$ cat config.mk
export PLATFORM = ihp-sg13g2
export DESIGN_NAME = btb_update_unit
export DESIGN_NICKNAME = d
export VERILOG_FILES = /design/src/rtl/btb_update_unit_pkg.sv /design/src/rtl/btb_update_unit_fifo.sv /design/src/rtl/btb_update_unit.sv
export SDC_FILE = /design/constraint.sdc
export NUM_CORES = 1
export LEC_CHECK = 0
export BUFFER_PORTS_ARGS = -buffer_cell sg13g2_buf_4
export CORE_MARGIN = 20
export CORE_UTILIZATION = 50
export CTS_BUF_LIST = sg13g2_buf_8
export DETAILED_ROUTE_END_ITERATION = 16
export PLACE_DENSITY = 0.71
export SLEW_MARGIN = 40
export SYNTH_ARGS = -nofsm -noshare
export SYNTH_HDL_FRONTEND = slang
export SYNTH_HIERARCHICAL = 1
export SYNTH_SLANG_ARGS = --single-unit
$ cat constraint.sdc
create_clock -name clk -period 2.4 [get_ports clk]
set_clock_uncertainty 0.1 [all_clocks]
set_input_delay 0.12 -clock clk [delete_from_list [all_inputs] [get_ports clk]]
set_output_delay 0.12 -clock clk [all_outputs]
set_load 0.005 [all_outputs]
$ cat src/rtl/btb_update_unit_pkg.sv
// Shared LC-3b types used by the BTB write-side controller.
//   btb_tag / btb_index : BTB tag and set index slices of a PC
//   btb_update_req      : one resolved-branch report as held in the FIFO
//   btb_upd_action      : what a report does to the BTB
//   btb_upd_state       : controller state (IDLE / SWEEP)
//   classify()          : report -> action decision
package lc3b_types;

  typedef logic [15:0] lc3b_word;
  typedef logic [10:0] btb_tag;
  typedef logic [3:0]  btb_index;

  typedef struct packed {
    btb_tag   tag;
    btb_index index;
    lc3b_word target;
    logic     taken;
    logic     hit;
    logic     predicted;
  } btb_update_req;

  typedef enum logic [1:0] {DROP, ALLOC, CORRECT} btb_upd_action;

  typedef enum logic {IDLE, SWEEP} btb_upd_state;

  // A miss only matters if the branch was taken; a hit only matters if the
  // prediction was wrong.
  function automatic btb_upd_action classify(btb_update_req r);
    if (r.hit) return (r.taken != r.predicted) ? CORRECT : DROP;
    return r.taken ? ALLOC : DROP;
  endfunction

endpackage

$ cat src/rtl/btb_update_unit_fifo.sv
// btb_update_fifo: synchronous FIFO of btb_update_req.
//   push/din  : write din when not full
//   pop       : advance head when not empty
//   clear     : drop all contents (takes priority over push/pop)
//   full/empty: status; head: oldest entry (valid when !empty)
// Pointers carry one extra wrap bit so full and empty are distinguishable.
module btb_update_fifo
  import lc3b_types::*;
#(
  parameter int DEPTH = 4
) (
  input  logic          clk,
  input  logic          rst,
  input  logic          push,
  input  logic          pop,
  input  logic          clear,
  input  btb_update_req din,
  output logic          full,
  output logic          empty,
  output btb_update_req head
);

  localparam int AW = $clog2(DEPTH);

  logic [AW:0]   wp_q, rp_q;
  btb_update_req mem_q [DEPTH];

  assign empty = (wp_q == rp_q);
  assign full  = (wp_q == {~rp_q[AW], rp_q[AW-1:0]});
  assign head  = mem_q[rp_q[AW-1:0]];

  always_ff @(posedge clk) begin
    if (rst || clear) begin
      wp_q <= '0;
      rp_q <= '0;
    end else begin
      if (push && !full) wp_q <= wp_q + (AW+1)'(1);
      if (pop && !empty) rp_q <= rp_q + (AW+1)'(1);
    end
  end

  // Storage needs no reset; only the pointers define what is valid.
  always_ff @(posedge clk) begin
    if (push && !full) mem_q[wp_q[AW-1:0]] <= din;
  end

endmodule

$ cat src/rtl/btb_update_unit.sv
// btb_update_unit: write-side controller of the branch target buffer.
// Buffers resolved-branch reports, turns each into an ALLOC / CORRECT / DROP
// write on the BTB write port, and sweeps every valid bit to 0 on flush_req.
//   res_*      : report handshake (accepted when res_valid & res_ready)
//   flush_req  : single-cycle full-table invalidate request
//   busy       : high exactly while the FSM is in SWEEP (state visibility)
//   wr_addr, tag_out, bta_out, valid_out, predict_out : BTB write data
//   ld_valid, ld_tag, ld_data, ld_predict             : BTB write strobes
// Handshake: a report transfers on a rising edge where res_valid and
// res_ready are both high; res_ready does not depend on res_valid.
// Optional build macro BTB_UPDATE_RESET_SWEEP_EN: start a sweep right after
// reset so the BTB valid array needs no reset of its own.
module btb_update_unit
  import lc3b_types::*;
#(
  parameter int num_entries = 16,
  parameter int fifo_depth  = 4
) (
  input  logic        clk,
  input  logic        rst,
  input  logic        res_valid,
  output logic        res_ready,
  input  logic [15:0] res_pc,
  input  logic [15:0] res_target,
  input  logic        res_taken,
  input  logic        res_btb_hit,
  input  logic        res_predicted,
  input  logic        flush_req,
  output logic        busy,
  output logic [3:0]  wr_addr,
  output logic [10:0] tag_out,
  output logic [15:0] bta_out,
  output logic        valid_out,
  output logic        predict_out,
  output logic        ld_valid,
  output logic        ld_tag,
  output logic        ld_data,
  output logic        ld_predict
);

  localparam int CW = $clog2(num_entries);
  localparam logic [CW-1:0] LAST_IDX = CW'(num_entries - 1);

  btb_upd_state  state_q;
  logic [CW-1:0] cnt_q;
  logic [CW-1:0] cnt_nxt;
  btb_index      wr_addr_q;
  btb_tag        tag_q;
  lc3b_word      bta_q;
  logic          valid_q, predict_q;
  logic          ld_valid_q, ld_tag_q, ld_data_q, ld_predict_q;

  btb_update_req req_in, head;
  btb_upd_action act;
  logic          fifo_full, fifo_empty;
  logic          idle, sweep_start, init_pend, pop;

  assign idle    = (state_q == IDLE);
  assign cnt_nxt = cnt_q + CW'(1);

`ifdef BTB_UPDATE_RESET_SWEEP_EN
  // Set by reset, consumed by the first IDLE cycle, which launches a sweep.
  logic init_q;
  assign init_pend = init_q;
`else
  assign init_pend = 1'b0;
`endif

  assign sweep_start = flush_req | init_pend;
  assign res_ready   = !fifo_full && idle && !init_pend;
  assign pop         = idle && !fifo_empty && !sweep_start;

  assign req_in = '{tag:       res_pc[15:5],
                    index:     res_pc[4:1],
                    target:    res_target,
                    taken:     res_taken,
                    hit:       res_btb_hit,
                    predicted: res_predicted};

  btb_update_fifo #(.DEPTH(fifo_depth)) u_fifo (
    .clk   (clk),
    .rst   (rst),
    .push  (res_valid && res_ready),
    .pop   (pop),
    .clear (idle && sweep_start),
    .din   (req_in),
    .full  (fifo_full),
    .empty (fifo_empty),
    .head  (head)
  );

  assign act = classify(head);

  always_ff @(posedge clk) begin
    if (rst) begin
      state_q      <= IDLE;
      cnt_q        <= '0;
      wr_addr_q    <= '0;
      tag_q        <= '0;
      bta_q        <= '0;
      valid_q      <= 1'b0;
      predict_q    <= 1'b0;
      ld_valid_q   <= 1'b0;
      ld_tag_q     <= 1'b0;
      ld_data_q    <= 1'b0;
      ld_predict_q <= 1'b0;
`ifdef BTB_UPDATE_RESET_SWEEP_EN
      init_q       <= 1'b1;
`endif
    end else begin
      // Strobes are single-cycle; data registers hold unless rewritten.
      ld_valid_q   <= 1'b0;
      ld_tag_q     <= 1'b0;
      ld_data_q    <= 1'b0;
      ld_predict_q <= 1'b0;
      case (state_q)
        IDLE: begin
          if (sweep_start) begin
            // Starting the sweep replaces whatever write the head would give.
            state_q    <= SWEEP;
            cnt_q      <= '0;
            wr_addr_q  <= '0;
            ld_valid_q <= 1'b1;
            valid_q    <= 1'b0;
`ifdef BTB_UPDATE_RESET_SWEEP_EN
            init_q     <= 1'b0;
`endif
          end else if (pop) begin
            case (act)
              ALLOC: begin
                wr_addr_q    <= head.index;
                tag_q        <= head.tag;
                bta_q        <= head.target;
                valid_q      <= 1'b1;
                predict_q    <= 1'b1;
                ld_valid_q   <= 1'b1;
                ld_tag_q     <= 1'b1;
                ld_data_q    <= 1'b1;
                ld_predict_q <= 1'b1;
              end
              CORRECT: begin
                wr_addr_q    <= head.index;
                predict_q    <= head.taken;
                ld_predict_q <= 1'b1;
                if (head.taken) begin
                  bta_q     <= head.target;
                  ld_data_q <= 1'b1;
                end
              end
              default: ;
            endcase
          end
        end
        SWEEP: begin
          if (flush_req) begin
            cnt_q      <= '0;
            wr_addr_q  <= '0;
            ld_valid_q <= 1'b1;
            valid_q    <= 1'b0;
          end else if (cnt_q == LAST_IDX) begin
            state_q <= IDLE;
          end else begin
            cnt_q      <= cnt_nxt;
            wr_addr_q  <= btb_index'(cnt_nxt);
            ld_valid_q <= 1'b1;
            valid_q    <= 1'b0;
          end
        end
        default: state_q <= IDLE;
      endcase
    end
  end

  assign busy        = (state_q == SWEEP);
  assign wr_addr     = wr_addr_q;
  assign tag_out     = tag_q;
  assign bta_out     = bta_q;
  assign valid_out   = valid_q;
  assign predict_out = predict_q;
  assign ld_valid    = ld_valid_q;
  assign ld_tag      = ld_tag_q;
  assign ld_data     = ld_data_q;
  assign ld_predict  = ld_predict_q;

endmodule

; ---- Word level (Yosys, flattened, before mapping)
; Memory sizes are Yosys's and may differ from the RTL's. A register that Yosys moved wholly into a read port is not among the register bits.
; Cells that the tools add are included.
[word_totals]
regBits = 48
mem_bits_rw = 136
inputBits = 39
n_memories = 1
[memory_table]
columns = name, depth, word_bits, read_ports, rd_clocked_by_memory_dff, write_ports, line
row1 = u_fifo.mem_q, 4, 34, 1, 1, 1, btb_update_unit_fifo.sv:26  ; btb_update_req mem_q [DEPTH];
[op_classes]
add_sub_neg = 3
n_eq_ne = 12
n_mux = 37
n_bitwise = 4
n_reduce_logical = 21
[ops]
columns = op, n
row1 = 16-bit case mux with 2 select lines, 1
row2 = 4-bit 2-to-1 mux, 6
row3 = 1-bit 2-to-1 mux, 17
row4 = 16-bit 2-to-1 mux, 1
row5 = 4-bit case mux with 2 select lines, 2
row6 = 2-bit 2-to-1 mux, 5
row7 = 1-bit case mux with 2 select lines, 5
row8 = 4-bit AND reduction, 2
row9 = 1-bit logical AND, 7
row10 = 3-bit by 1-bit adder with 3-bit output (second input constant), 2
row11 = 3-bit == test, 2
row12 = 3-bit by 2-bit inequality test with 1-bit output (second input constant), 2
row13 = 3-bit inequality test (second input constant), 2
row14 = 3-bit AND reduction, 2
row15 = 5-bit AND reduction, 1
row16 = 4-bit by 1-bit adder with 4-bit output (second input constant), 1
row17 = 4-bit == test (second input constant), 1
row18 = 2-bit inequality test (second input constant), 2
row19 = 1-bit inverter, 4
row20 = 4-bit OR reduction, 1
row21 = 1-bit logical NOT, 3
row22 = 3-bit OR reduction, 1
row23 = 2-bit by 1-bit == test with 1-bit output (second input constant), 1
row24 = 2-bit == test (second input constant), 1
row25 = 5 further kinds, 5

; ---- Depth between registers and ports, before layout
; Gate-level depths: netlist of the first run.
[depth]
depth_word = 10
depth_mapped = 9
depth_no_buf = 7

; ---- By module
; The synthesis of the first run kept the hierarchy.
[modules_own_cells]
columns = module, instances, cells_per_inst, area_per_inst_um2, seq_area_each_um2
row1 = btb_update_fifo, 1, 376, 11686.6, 7054.4
row2 = btb_update_unit, 1, 208, 3545.3, 2057.5

; ---- Worst setup path after synthesis of the first run
; Ideal clock, no wire load.
[synth_timing]
kind = reg2reg
startpoint = register (tool-made name)
endpoint = register wr_addr_q[0], in the netlist wr_addr[0]
setup_ps = 118
t_arrival_ps = 1453
required_ps = 2182
slack_ps = 729
path_stages_with_launch = 8
period_less_slack_ps = 1671
cell_sequence = dfrbpq_1 buf_1 buf_2 mux4_1 nand2_2 mux2_1 a21o_2 mux2_1
[synth_rtl]
columns = element, line
row1 = "end signal, assigned", btb_update_unit.sv:131  ; wr_addr_q <= head.index;
row2 = "end signal, assigned", btb_update_unit.sv:142  ; wr_addr_q <= head.index;
row3 = "end signal, assigned", btb_update_unit.sv:164  ; wr_addr_q <= btb_index'(cnt_nxt);
row4 = "end, declared", btb_update_unit.sv:47  ; btb_index wr_addr_q;

; ---- Final worst setup path of the first run
[layout_timing]
startpoint = register u_fifo.wp_q[1]
endpoint = memory u_fifo/mem_q[2][14] in the netlist's numbering
[layout_between]
elab_chain_len = 7
[layout_lines]
columns = element, line
row1 = "start, declared", btb_update_unit_fifo.sv:25  ; logic [AW:0] wp_q, rp_q;
row2 = "start signal, assigned", btb_update_unit_fifo.sv:37  ; if (push && !full) wp_q <= wp_q + (AW+1)'(1);
row3 = 3-bit == test *, btb_update_unit_fifo.sv:29  ; assign full = (wp_q == {~rp_q[AW], rp_q[AW-1:0]});
row4 = net fifo_full, btb_update_unit.sv:55  ; logic fifo_full, fifo_empty;
row5 = 1-bit logical NOT *, "btb_update_unit_fifo.sv:44, btb_update_unit.sv:70"
row6 = 1-bit logical AND, btb_update_unit.sv:70  ; assign res_ready = !fifo_full && idle && !init_pend;
row7 = 1-bit logical AND, btb_update_unit.sv:83  ; .push (res_valid && res_ready),
row8 = 1-bit logical AND *, btb_update_unit_fifo.sv:44  ; if (push && !full) mem_q[wp_q[AW-1:0]] <= din;
row9 = 1-bit 2-to-1 mux *, btb_update_unit_fifo.sv:44
row10 = 1-bit 2-to-1 mux (not written as such) *, btb_update_unit_fifo.sv:44
row11 = "end, declared", btb_update_unit_fifo.sv:26
; Mark *: on every way through the listed nets, which the timed path passes. The rest lies on a longest branch.

==> flow_summary_export.csv, run 1 <==
group,metric,value,unit
power_and_ir_drop,combPwrFrac,7.9,%
logic_synthesis,syn-mean-instance-area,26.1,sq um
power_and_ir_drop,seqPwrFrac,61.9,%
layout,drive_gt1_share,17.6,%
clock_network,cts_tree,"done",
critical_path,start_kind,"register",
sta,worst_pin_slew,0.441,ns
sta,setup_ws,0.427,ns
critical_path,cp_max_fo,8,
place,dp_cells,858,
layout,antenna_cells,0,
run_status,status,"finished, violations left",
detailed_routing,via_count,5221,
clock_network,clk_pin_slew,0.03,ns
sta,tns,0,ns
critical_path,ff2ff_path_depth,9,
logic_synthesis,ys_seq_area_share,59.8,%
clock_network,h-tree-depth,5,
critical_path,cp_num_buf_inv,3,
hold_path,whs_endpoint,"u_fifo/wp_q[0]",
logic_synthesis,synth.ff_latch_count,186,
place,gp_congestion,0.503,
sta,post-route-period-util,82.2,%
place,post-place-ws,0.396,ns
detailed_routing,drt_first_iter_violations,174,
layout,final_nets,985,
critical_path,slowest_delay,0.27,ns
detailed_routing,wl,25300,um
clock_network,post_cts_resized,0,
critical_path,critPathArrivalTime,2.06,ns
floorplan,die_x,215,um
detailed_routing,final_antenna_net_count,0,
floorplan,core,29600,sq um
power_and_ir_drop,power.internal,6.64,mW
power_and_ir_drop,leakage,796,nW
sta,rsz0062_at_grt,"no",
clock_network,cts_buffer_depth,3,
global_route,grt_max_degree,17,
logic_synthesis,synthDistinctLibCells,31,
power_and_ir_drop,switching_share,15.6,%
global_route,antenna_found_initial,0,
flow_run,drv_cap,0,
power_and_ir_drop,p_sw,1.22,mW
critical_path,reg2reg_from,"u_fifo/wp_q[1]",
floorplan,initial_utilization,51.4,%
critical_path,endpoint_kind,"register",
power_and_ir_drop,ir_drop,3.59,mV
critical_path,crit_type,"register to register",
floorplan,rows,45,
floorplan,die-area,46000,sq um
hold_path,hp-start,"res_valid",
critical_path,path_cells,"xor2_1, nor3_2, nor2_1, and2_1, inv_1, nor4_1, buf_2, buf_1, mux2_1",
logic_synthesis,synth_cells,584,
detailed_routing,viasPerCell,5.50,
floorplan,tap_cells,0,
clock_network,numCtsBuffers,49,
logic_synthesis,syn-cell-area,15200,sq um
sta,slew_headroom,82.4,%
clock_network,clkLatencyLatePin,0.31,ns
detailed_routing,dr.pass1.iters,6,
hold_path,hp-class,"input pin to register",
global_route,grt_pass1_vias,5767,
logic_synthesis,ys_warn_count,4,
critical_path,r2r_slack,0.43,ns
hold_path,min_path_cells,5,
sta,max_freq,507,MHz
layout,fin_cells,950,
floorplan,die_y,215,um
critical_path,cp_top_family,"buffers and inverters",
sta,finalHoldViolCount,0,
sta,drv_fanout,1,
power_and_ir_drop,pwr-share-clk,30.2,%
global_route,grt_use_total,7.51,%
clock_network,cts.sink_count,186,
sta,drv_slew,0,
run_status,violations,"max-fanout violations",
detailed_routing,drc,0,
place,io_buffers,76,
sta,fin_crit,1.97,ns
layout,syn_to_final_growth,26.7,%
critical_path,r2r_end,"u_fifo/mem_q[2][14]",
clock_network,root_buffer,"buf_8",
critical_path,cp.required,2.49,ns
power_and_ir_drop,power.density,408,nW/um^2
sta,setup_viol,0,
global_route,gr-total-overflow,0,
sta,fin_hold_ws,0.130,ns
critical_path,cpMaxStageDelayCell,"buf_1",
global_route,grt_pass1_wl,39500,um
floorplan,io_pins,78,
place,dp_hpwl,18700,um
detailed_routing,wl_per_cell,26.6,um
## timing repair
item	CTS	global route
hold buffers	37	0
setup buffers	0	0
hold endpoints to repair	140	0
## stage by stage
step	util, %	total power, mW	area (sq um)
CTS	65.1	7.90	19300
global route	65.1	8.12	19300
finish	65.1	7.87	19300
global placement	59.1	5.45	17500
detailed placement	59.1	5.49	17500
floorplan	-	5.31	16600
## area by class of cell
class,count,area (sq um)
Fill cell,1320,10300
Sequential cell,186,9110
Multi-Input combinational cell,352,5520
Timing Repair Buffer,163,2080
Inverter,8,49.0
Clock inverter,6,32.7
Tie cell,186,1350
Clock buffer,49,1160
## synthesized netlist by cell type, drive strengths merged
cell | instances | area (sq um)
dfrbpq | 186 | 9110
mux2 | 142 | 2620
nand2 | 59 | 432
a21oi | 44 | 399
buf | 36 | 541
mux4 | 34 | 1300
o21ai | 12 | 109
nor2b | 10 | 90.7
nor3 | 9 | 111
inv | 8 | 49.0
nor2 | 8 | 58.1
or3 | 6 | 83.5
nand3 | 5 | 45.4
or2 | 5 | 45.4
nand2b | 4 | 36.3
xnor2 | 4 | 58.1
xor2 | 4 | 58.1
and2 | 2 | 18.1
tiehi | 2 | 14.5
a21o | 1 | 14.5
and3 | 1 | 12.7
nor4 | 1 | 10.9
or4 | 1 | 16.3
## cell families after synthesis
group,Yosys count,synth area share [%]
buffers and inverters,44,3.87
xor gates and xnor gates,8,0.762
other,2,0.0953
muxes,176,25.7
AOI/OAI and AO/OA,57,3.43
DFF,186,59.8
and+or+nand+nor,111,6.30
## worst reg2reg max path, delay by kind of cell, from the launching register on
family                 cells  stage delay, ns
multiplexers               1            0.22
XOR/XNOR                   1            0.20
buffers and inverters      3            0.58
AND/OR/NAND/NOR            4            0.54
flip-flops                 1            0.23
## placed cells by master, fill, tap and decap left out, drive strengths merged
cell,n
dfrbpq,186
tiehi,186
buf,175
mux2,142
nand2,59
a21oi,44
dlygate4sd3,37
mux4,34
inv,14
o21ai,12
nor2b,10
nor3,9
nor2,8
or3,6
nand3,5
or2,5
nand2b,4
xnor2,4
xor2,4
and2,2
and3,1
a21o,1
or4,1
nor4,1
## how the worst max path moves through the flow
| stage | from | to | slack (ns) | cells past startpoint |
|---|---|---|---|---|
| 5_1_grt | u_fifo/wp_q[0] | u_fifo/mem_q[2][18] | 0.21 | 9 |
| 4_1_cts | u_fifo/wp_q[0] | u_fifo/mem_q[2][14] | 0.39 | 9 |
| 3_5_place_dp | u_fifo/wp_q[0] | u_fifo/mem_q[2][11] | 0.40 | 9 |
| 2_1_floorplan | register | wr_addr[0] | 0.73 | 7 |
| 6_report | u_fifo/wp_q[1] | u_fifo/mem_q[2][14] | 0.43 | 9 |
| 3_3_place_gp | u_fifo/wp_q[0] | u_fifo/mem_q[2][5] | 0.51 | 9 |
## metal layers
metal | part of all wire (%) | vias to the layer above | global-route usage [%] | wire length (um)
Metal3 | 45 | 57 | 12.0 | 11300
Metal4 | 0.97 | 0 | 0 | 244
Metal2 | 55 | 2340 | 18.7 | 13800
Metal1 | - | 2824 | - | -
Metal5 | 0 | - | 0 | 0
## state kept, by name, summed over array words and instances (netlist names), named ones only
signal and count:
valid_out 1, u_fifo/rp_q 3, ld_predict 1, ld_tag 1, tag_out 11, u_fifo/wp_q 3, cnt_q 4, bta_out 16
u_fifo/mem_q 136, ld_valid 1, predict_out 1, ld_data 1, busy 1, wr_addr 4
## power groups by stage
stage          combinational [mW]  sequential [mW]  clock [mW]
6_report                    0.622             4.87        2.37
5_1_grt                     0.674             4.90        2.54
4_1_cts                     0.622             4.88        2.40
3_5_place_dp                0.576             4.91           0
3_3_place_gp                0.564             4.89           0
2_1_floorplan               0.455             4.85           0
(Power assumes the default switching activity.)
==> run 2: changes to the inputs <==
clock period = 1.9 ns   (was 2.4 ns; I/O delays follow)
==> run 2 against run 1 <==
Non-clock buffer count did not move. Cell count stayed put. Sequential cell count stayed put. Count of clock-buffer cells in the layout unchanged. Largest cell class unchanged. The run still ends with max-fanout violations unresolved. Sequential share of layout area shrank 0.19 points. Combinational power increased by 26%.
==> flow_summary_export.csv, run 2 (synthesized netlist as in run 1, its figures left out) <==
group,metric,value,unit
clock_network,clk_pin_slew,0.03,ns
floorplan,die-area,46000,sq um
run_status,violations,"max-fanout violations",
sta,setup_viol,0,
run_status,status,"finished, violations left",
critical_path,cp_top_family,"simple AND/OR/NAND/NOR gates",
detailed_routing,wl,25500,um
layout,drive_gt1_share,18.7,%
detailed_routing,dr.pass1.iters,4,
critical_path,path_cells,"xor2_1, nor3_2, nor2_1, and2_1, inv_1, nor4_1, buf_4, buf_2, mux2_1",
global_route,antenna_found_initial,0,
sta,drv_fanout,1,
sta,rsz0062_at_grt,"no",
sta,finalHoldViolCount,0,
clock_network,cts.sink_count,186,
layout,syn_to_final_growth,27.2,%
clock_network,h-tree-depth,5,
floorplan,die_x,215,um
place,post-place-ws,0.0855,ns
power_and_ir_drop,power.density,513,nW/um^2
power_and_ir_drop,ir_drop,9.13,mV
clock_network,cts_tree,"done",
global_route,grt_pass1_wl,40100,um
critical_path,cp_max_fo,8,
floorplan,core,29600,sq um
layout,antenna_cells,0,
floorplan,die_y,215,um
floorplan,io_pins,78,
layout,fin_cells,950,
critical_path,slowest_delay,0.24,ns
global_route,grt_pass1_vias,5801,
critical_path,endpoint_kind,"register",
critical_path,start_kind,"register",
clock_network,root_buffer,"buf_8",
sta,drv_slew,0,
critical_path,crit_start,"u_fifo/wp_q[0]",
critical_path,cp.required,1.99,ns
floorplan,initial_utilization,51.4,%
detailed_routing,via_count,5181,
layout,fill_cells,1324,
detailed_routing,viasPerCell,5.45,
sta,slew_headroom,82.1,%
clock_network,post_cts_resized,0,
global_route,gr-total-overflow,0,
hold_path,hp-start,"res_valid",
detailed_routing,wl_metal3,11200,um
place,dp_hpwl,19000,um
sta,post-route-period-util,94.7,%
clock_network,numCtsBuffers,49,
power_and_ir_drop,leakage,792,nW
flow_run,drv_cap,0,
detailed_routing,dr_wl_metal4,321,um
detailed_routing,drc,0,
detailed_routing,final_antenna_net_count,0,
sta,worst_pin_slew,0.449,ns
detailed_routing,wl_metal2,13900,um
critical_path,cp_num_buf_inv,3,
critical_path,reg2reg_from,"u_fifo/wp_q[0]",
layout,final_nets,985,
clock_network,clkLatencyLatePin,0.31,ns
place,gp_congestion,0.505,
sta,tns,0,ns
clock_network,cts_buffer_depth,3,
critical_path,cpMaxStageDelayCell,"dfrbpq_1",
sta,max_freq,556,MHz
global_route,grt_use_total,7.61,%
sta,fin_crit,1.80,ns
floorplan,rows,45,
critical_path,critPathArrivalTime,1.89,ns
global_route,grt_max_degree,17,
critical_path,crit_type,"register to register",
hold_path,hp-class,"input pin to register",
sta,setup_ws,0.101,ns
place,dp_cells,857,
detailed_routing,drt_first_iter_violations,195,
floorplan,tap_cells,0,
detailed_routing,wl_per_cell,26.8,um
layout,largest_register_ffs,136,
layout,final_cell_mix,"dfrbpq_1, tiehi, mux2_1",
place,io_buffers,76,
-- run 2: changes by cell type in the layout (fill, tap and decap cells not counted), sizes merged --
cell | previous run | this run
buf | 175 | 176
dlygate4sd3 | 37 | 36
-- run 2: where the power goes --
| group | switching [mW] | internal [mW] |
|---|---|---|
| clock network | 1.10 | 1.90 |
| logic | 0.262 | 0.522 |
| registers | 0.176 | 5.97 |
| total | 1.54 | 8.39 |
-- run 2: layout make-up --
type                    count  area [sq um]  share of cell area [%]
clock buffers              49          1160                    5.97
clock inverters             6          32.7                   0.169
inverters                   8          49.0                   0.253
multi-input cells         352          5520                    28.5
flip-flops and latches    186          9110                    47.0
tie cells                 186          1350                    6.97
repair buffers            163          2160                    11.1
-- run 2: metrics by stage --
| step | util, % | hold WS, ns | area [sq um] | power [mW] |
|---|---|---|---|---|
| after floorplan | - | 0.124 | 16600 | 6.70 |
| after global placement | 59.3 | 0.190 | 17600 | 6.88 |
| after detailed placement | 59.3 | 0.198 | 17600 | 6.93 |
| after CTS | 65.3 | 0.0835 | 19400 | 9.97 |
| after global routing | 65.4 | 0.122 | 19400 | 10.2 |
| final | 65.4 | 0.102 | 19400 | 9.93 |
-- run 2: path summary, 6_finish.rpt --
kind | to | slack, ns | cells after the start
min | u_fifo/wp_q[1] | 0.10 | 5
min reg2reg | bta_out[8] | 0.20 | 2
max reg2reg | u_fifo/mem_q[2][17] | 0.10 | 9
max | u_fifo/mem_q[2][17] | 0.10 | 9
-- run 2: metal layers --
metal	part of all wire, %	vias to the layer above	GRT usage, %
Metal3	44	38	12.2
Metal1	-	2816	-
Metal5	0	-	0
Metal4	1.3	0	0
Metal2	55	2327	19.0
-- run 2: what timing repair did --
item | 4_1_cts | 5_1_grt
endpoints found under the setup margin | 0 | 8
endpoints found under the hold margin | 146 | 0
setup buffers | 0 | 2
hold buffers | 36 | 0
-- run 2: worst min-delay path: cells and delay by family --
kind            cells  cell delay, ns
buf+inv             1            0.06
simple gates        2            0.14
compound gates      2            0.14
==> run 3: changes to the inputs <==
CORE_MARGIN = 24   (was 20)
clock period = 2.2 ns   (was 1.9 ns; I/O delays follow)
==> run 3 against run 2 <==
The run still ends with max-fanout violations unresolved. Via count increased by 1.6%. Setup slack improved by 0.18 ns. Cell count decreased by 0.21%. Count of clock-buffer cells in the layout is the same. First-iteration DRC count is 1.5% lower. Critical path depth did not move. Die area increased by 7.6%. Clock power fell by 13%. Sequential power down 13%. Non-clock buffer count down 2. Register-to-register slack improved by 0.18 ns. Global-route usage fell by 0.20 points. Critical path type unchanged. Critical endpoint is now u_fifo/mem_q[2][14].
==> flow_summary_export.csv, run 3 (synthesized netlist as in run 1, its figures left out) <==
group,metric,value,unit
sta,post-route-period-util,87.3,%
critical_path,ff2ff_path_depth,9,
critical_path,endpoint_kind,"register",
sta,setup_ws,0.280,ns
floorplan,rows,45,
sta,drv_slew,0,
floorplan,initial_utilization,51.4,%
global_route,grt_pass1_vias,5991,
sta,tns,0,ns
sta,fin_crit,1.92,ns
detailed_routing,drt_first_iter_violations,192,
layout,multiInputGateArea,5520,sq um
critical_path,slowest_delay,0.24,ns
floorplan,die_x,223,um
flow_run,drv_cap,0,
global_route,grt_use_total,7.41,%
detailed_routing,wl_per_cell,28.0,um
layout,seqCellArea,9110,sq um
critical_path,start_kind,"register",
global_route,antenna_found_initial,0,
floorplan,die_y,223,um
critical_path,cp.required,2.29,ns
sta,worst_pin_slew,0.420,ns
place,dp_hpwl,19700,um
layout,drive_gt1_share,18.0,%
layout,antenna_cells,0,
clock_network,root_buffer,"buf_8",
critical_path,cp_max_fo,8,
place,gp_congestion,0.504,
clock_network,clkLatencyLatePin,0.31,ns
hold_path,whs_endpoint,"u_fifo/wp_q[0]",
global_route,grt_max_degree,17,
layout,syn_to_final_growth,26.6,%
critical_path,r2r_end,"u_fifo/mem_q[2][14]",
run_status,status,"finished, violations left",
detailed_routing,via_count,5263,
detailed_routing,dr.pass1.iters,4,
clock_network,numCtsBuffers,49,
power_and_ir_drop,finalPower,8.60,mW
global_route,grt_pass1_wl,41800,um
clock_network,h-tree-depth,5,
clock_network,cts.sink_count,186,
power_and_ir_drop,leakage,788,nW
floorplan,die-area,49500,sq um
hold_path,hp-start,"res_valid",
floorplan,core,29600,sq um
critical_path,r2r_slack,0.28,ns
detailed_routing,drc,0,
hold_path,hp-class,"input pin to register",
run_status,violations,"max-fanout violations",
sta,finalHoldViolCount,0,
clock_network,clk_pin_slew,0.03,ns
critical_path,cpMaxStageDelayCell,"dfrbpq_1",
power_and_ir_drop,power.density,446,nW/um^2
layout,fill_cells,1345,
layout,largest_register_ffs,136,
sta,max_freq,521,MHz
layout,final_cell_mix,"dfrbpq_1, tiehi, mux2_1",
detailed_routing,wl,26500,um
hold_path,min_path_cells,5,
place,post-place-ws,0.287,ns
critical_path,reg2reg_from,"u_fifo/wp_q[0]",
sta,setup_viol,0,
floorplan,tap_cells,0,
detailed_routing,viasPerCell,5.55,
power_and_ir_drop,ir_drop,8.63,mV
critical_path,path_cells,"xor2_1, nor3_2, nor2_1, and2_1, inv_1, nor4_1, buf_1, buf_2, mux2_1",
layout,final_nets,983,
sta,rsz0062_at_grt,"no",
place,io_buffers,76,
sta,drv_fanout,1,
critical_path,crit_type,"register to register",
floorplan,io_pins,78,
detailed_routing,final_antenna_net_count,0,
sta,slew_headroom,83.2,%
critical_path,critPathArrivalTime,2.01,ns
clock_network,cts_buffer_depth,3,
global_route,gr-total-overflow,0,
clock_network,cts_tree,"done",
==> run 3: changes by cell type in the layout (fill, tap and decap cells not counted), sizes merged <==
cell         previous run  this run
buf                   176       173
dlygate4sd3            36        37
==> run 3: through the flow <==
step	hold slack [ns]	util [%]	instances	cell area (sq um)
5_1_grt	0.117	65.1	948	19300
3_5_place_dp	0.163	59.0	856	17500
4_1_cts	0.113	65.1	948	19300
3_3_place_gp	0.157	59.0	856	17500
6_report	0.122	65.1	948	19300
2_1_floorplan	0.139	-	768	16600
==> run 3: timing repair <==
item	4_1_cts	5_1_grt
hold buffers	37	0
setup buffers	0	0
resized for setup	0	0
setup endpoints to repair	0	0
hold endpoints to repair	139	0
==> run 3: cell type report <==
cell class              count  area share, %
clock buffers              49           5.99
clock inverters             6          0.169
inverters                   8          0.254
multi-input cells         352           28.6
flip-flops and latches    186           47.2
tie cells                 186           7.00
repair buffers            161           10.7
==> run 3: critical path, delay by kind of cell (launching register included) <==
kind	cells	cell delay, ns
and+or+nand+nor	4	0.55
buffers and inverters	3	0.53
DFF	1	0.24
xor gates and xnor gates	1	0.19
muxes	1	0.19
==> run 3: worst max-delay path by stage <==
stage                              start                   to  slack, ns  depth (start not counted)
after CTS                 u_fifo/wp_q[0]   u_fifo/mem_q[2][7]       0.28                          9
after floorplan                 register           wr_addr[0]       0.53                          7
final                     u_fifo/wp_q[0]  u_fifo/mem_q[2][14]       0.28                          9
after detailed placement  u_fifo/wp_q[0]   u_fifo/mem_q[2][7]       0.29                          9
after global placement          register           tag_out[0]       0.34                          5
after global routing      u_fifo/rp_q[0]  u_fifo/mem_q[3][13]       0.09                          9
==> run 3: per-layer routing <==
layer   GRT usage [%]  routed length (um)
Metal3           11.5               11500
Metal4              0                 193
Metal5              0                   0
Metal2           18.9               14800
==> run 3: power by group <==
part	internal [mW]	switching, mW	total (mW)
clock	1.64	0.966	2.61
combinational	0.449	0.227	0.677
sequential	5.16	0.158	5.32
total	7.25	1.35	8.60
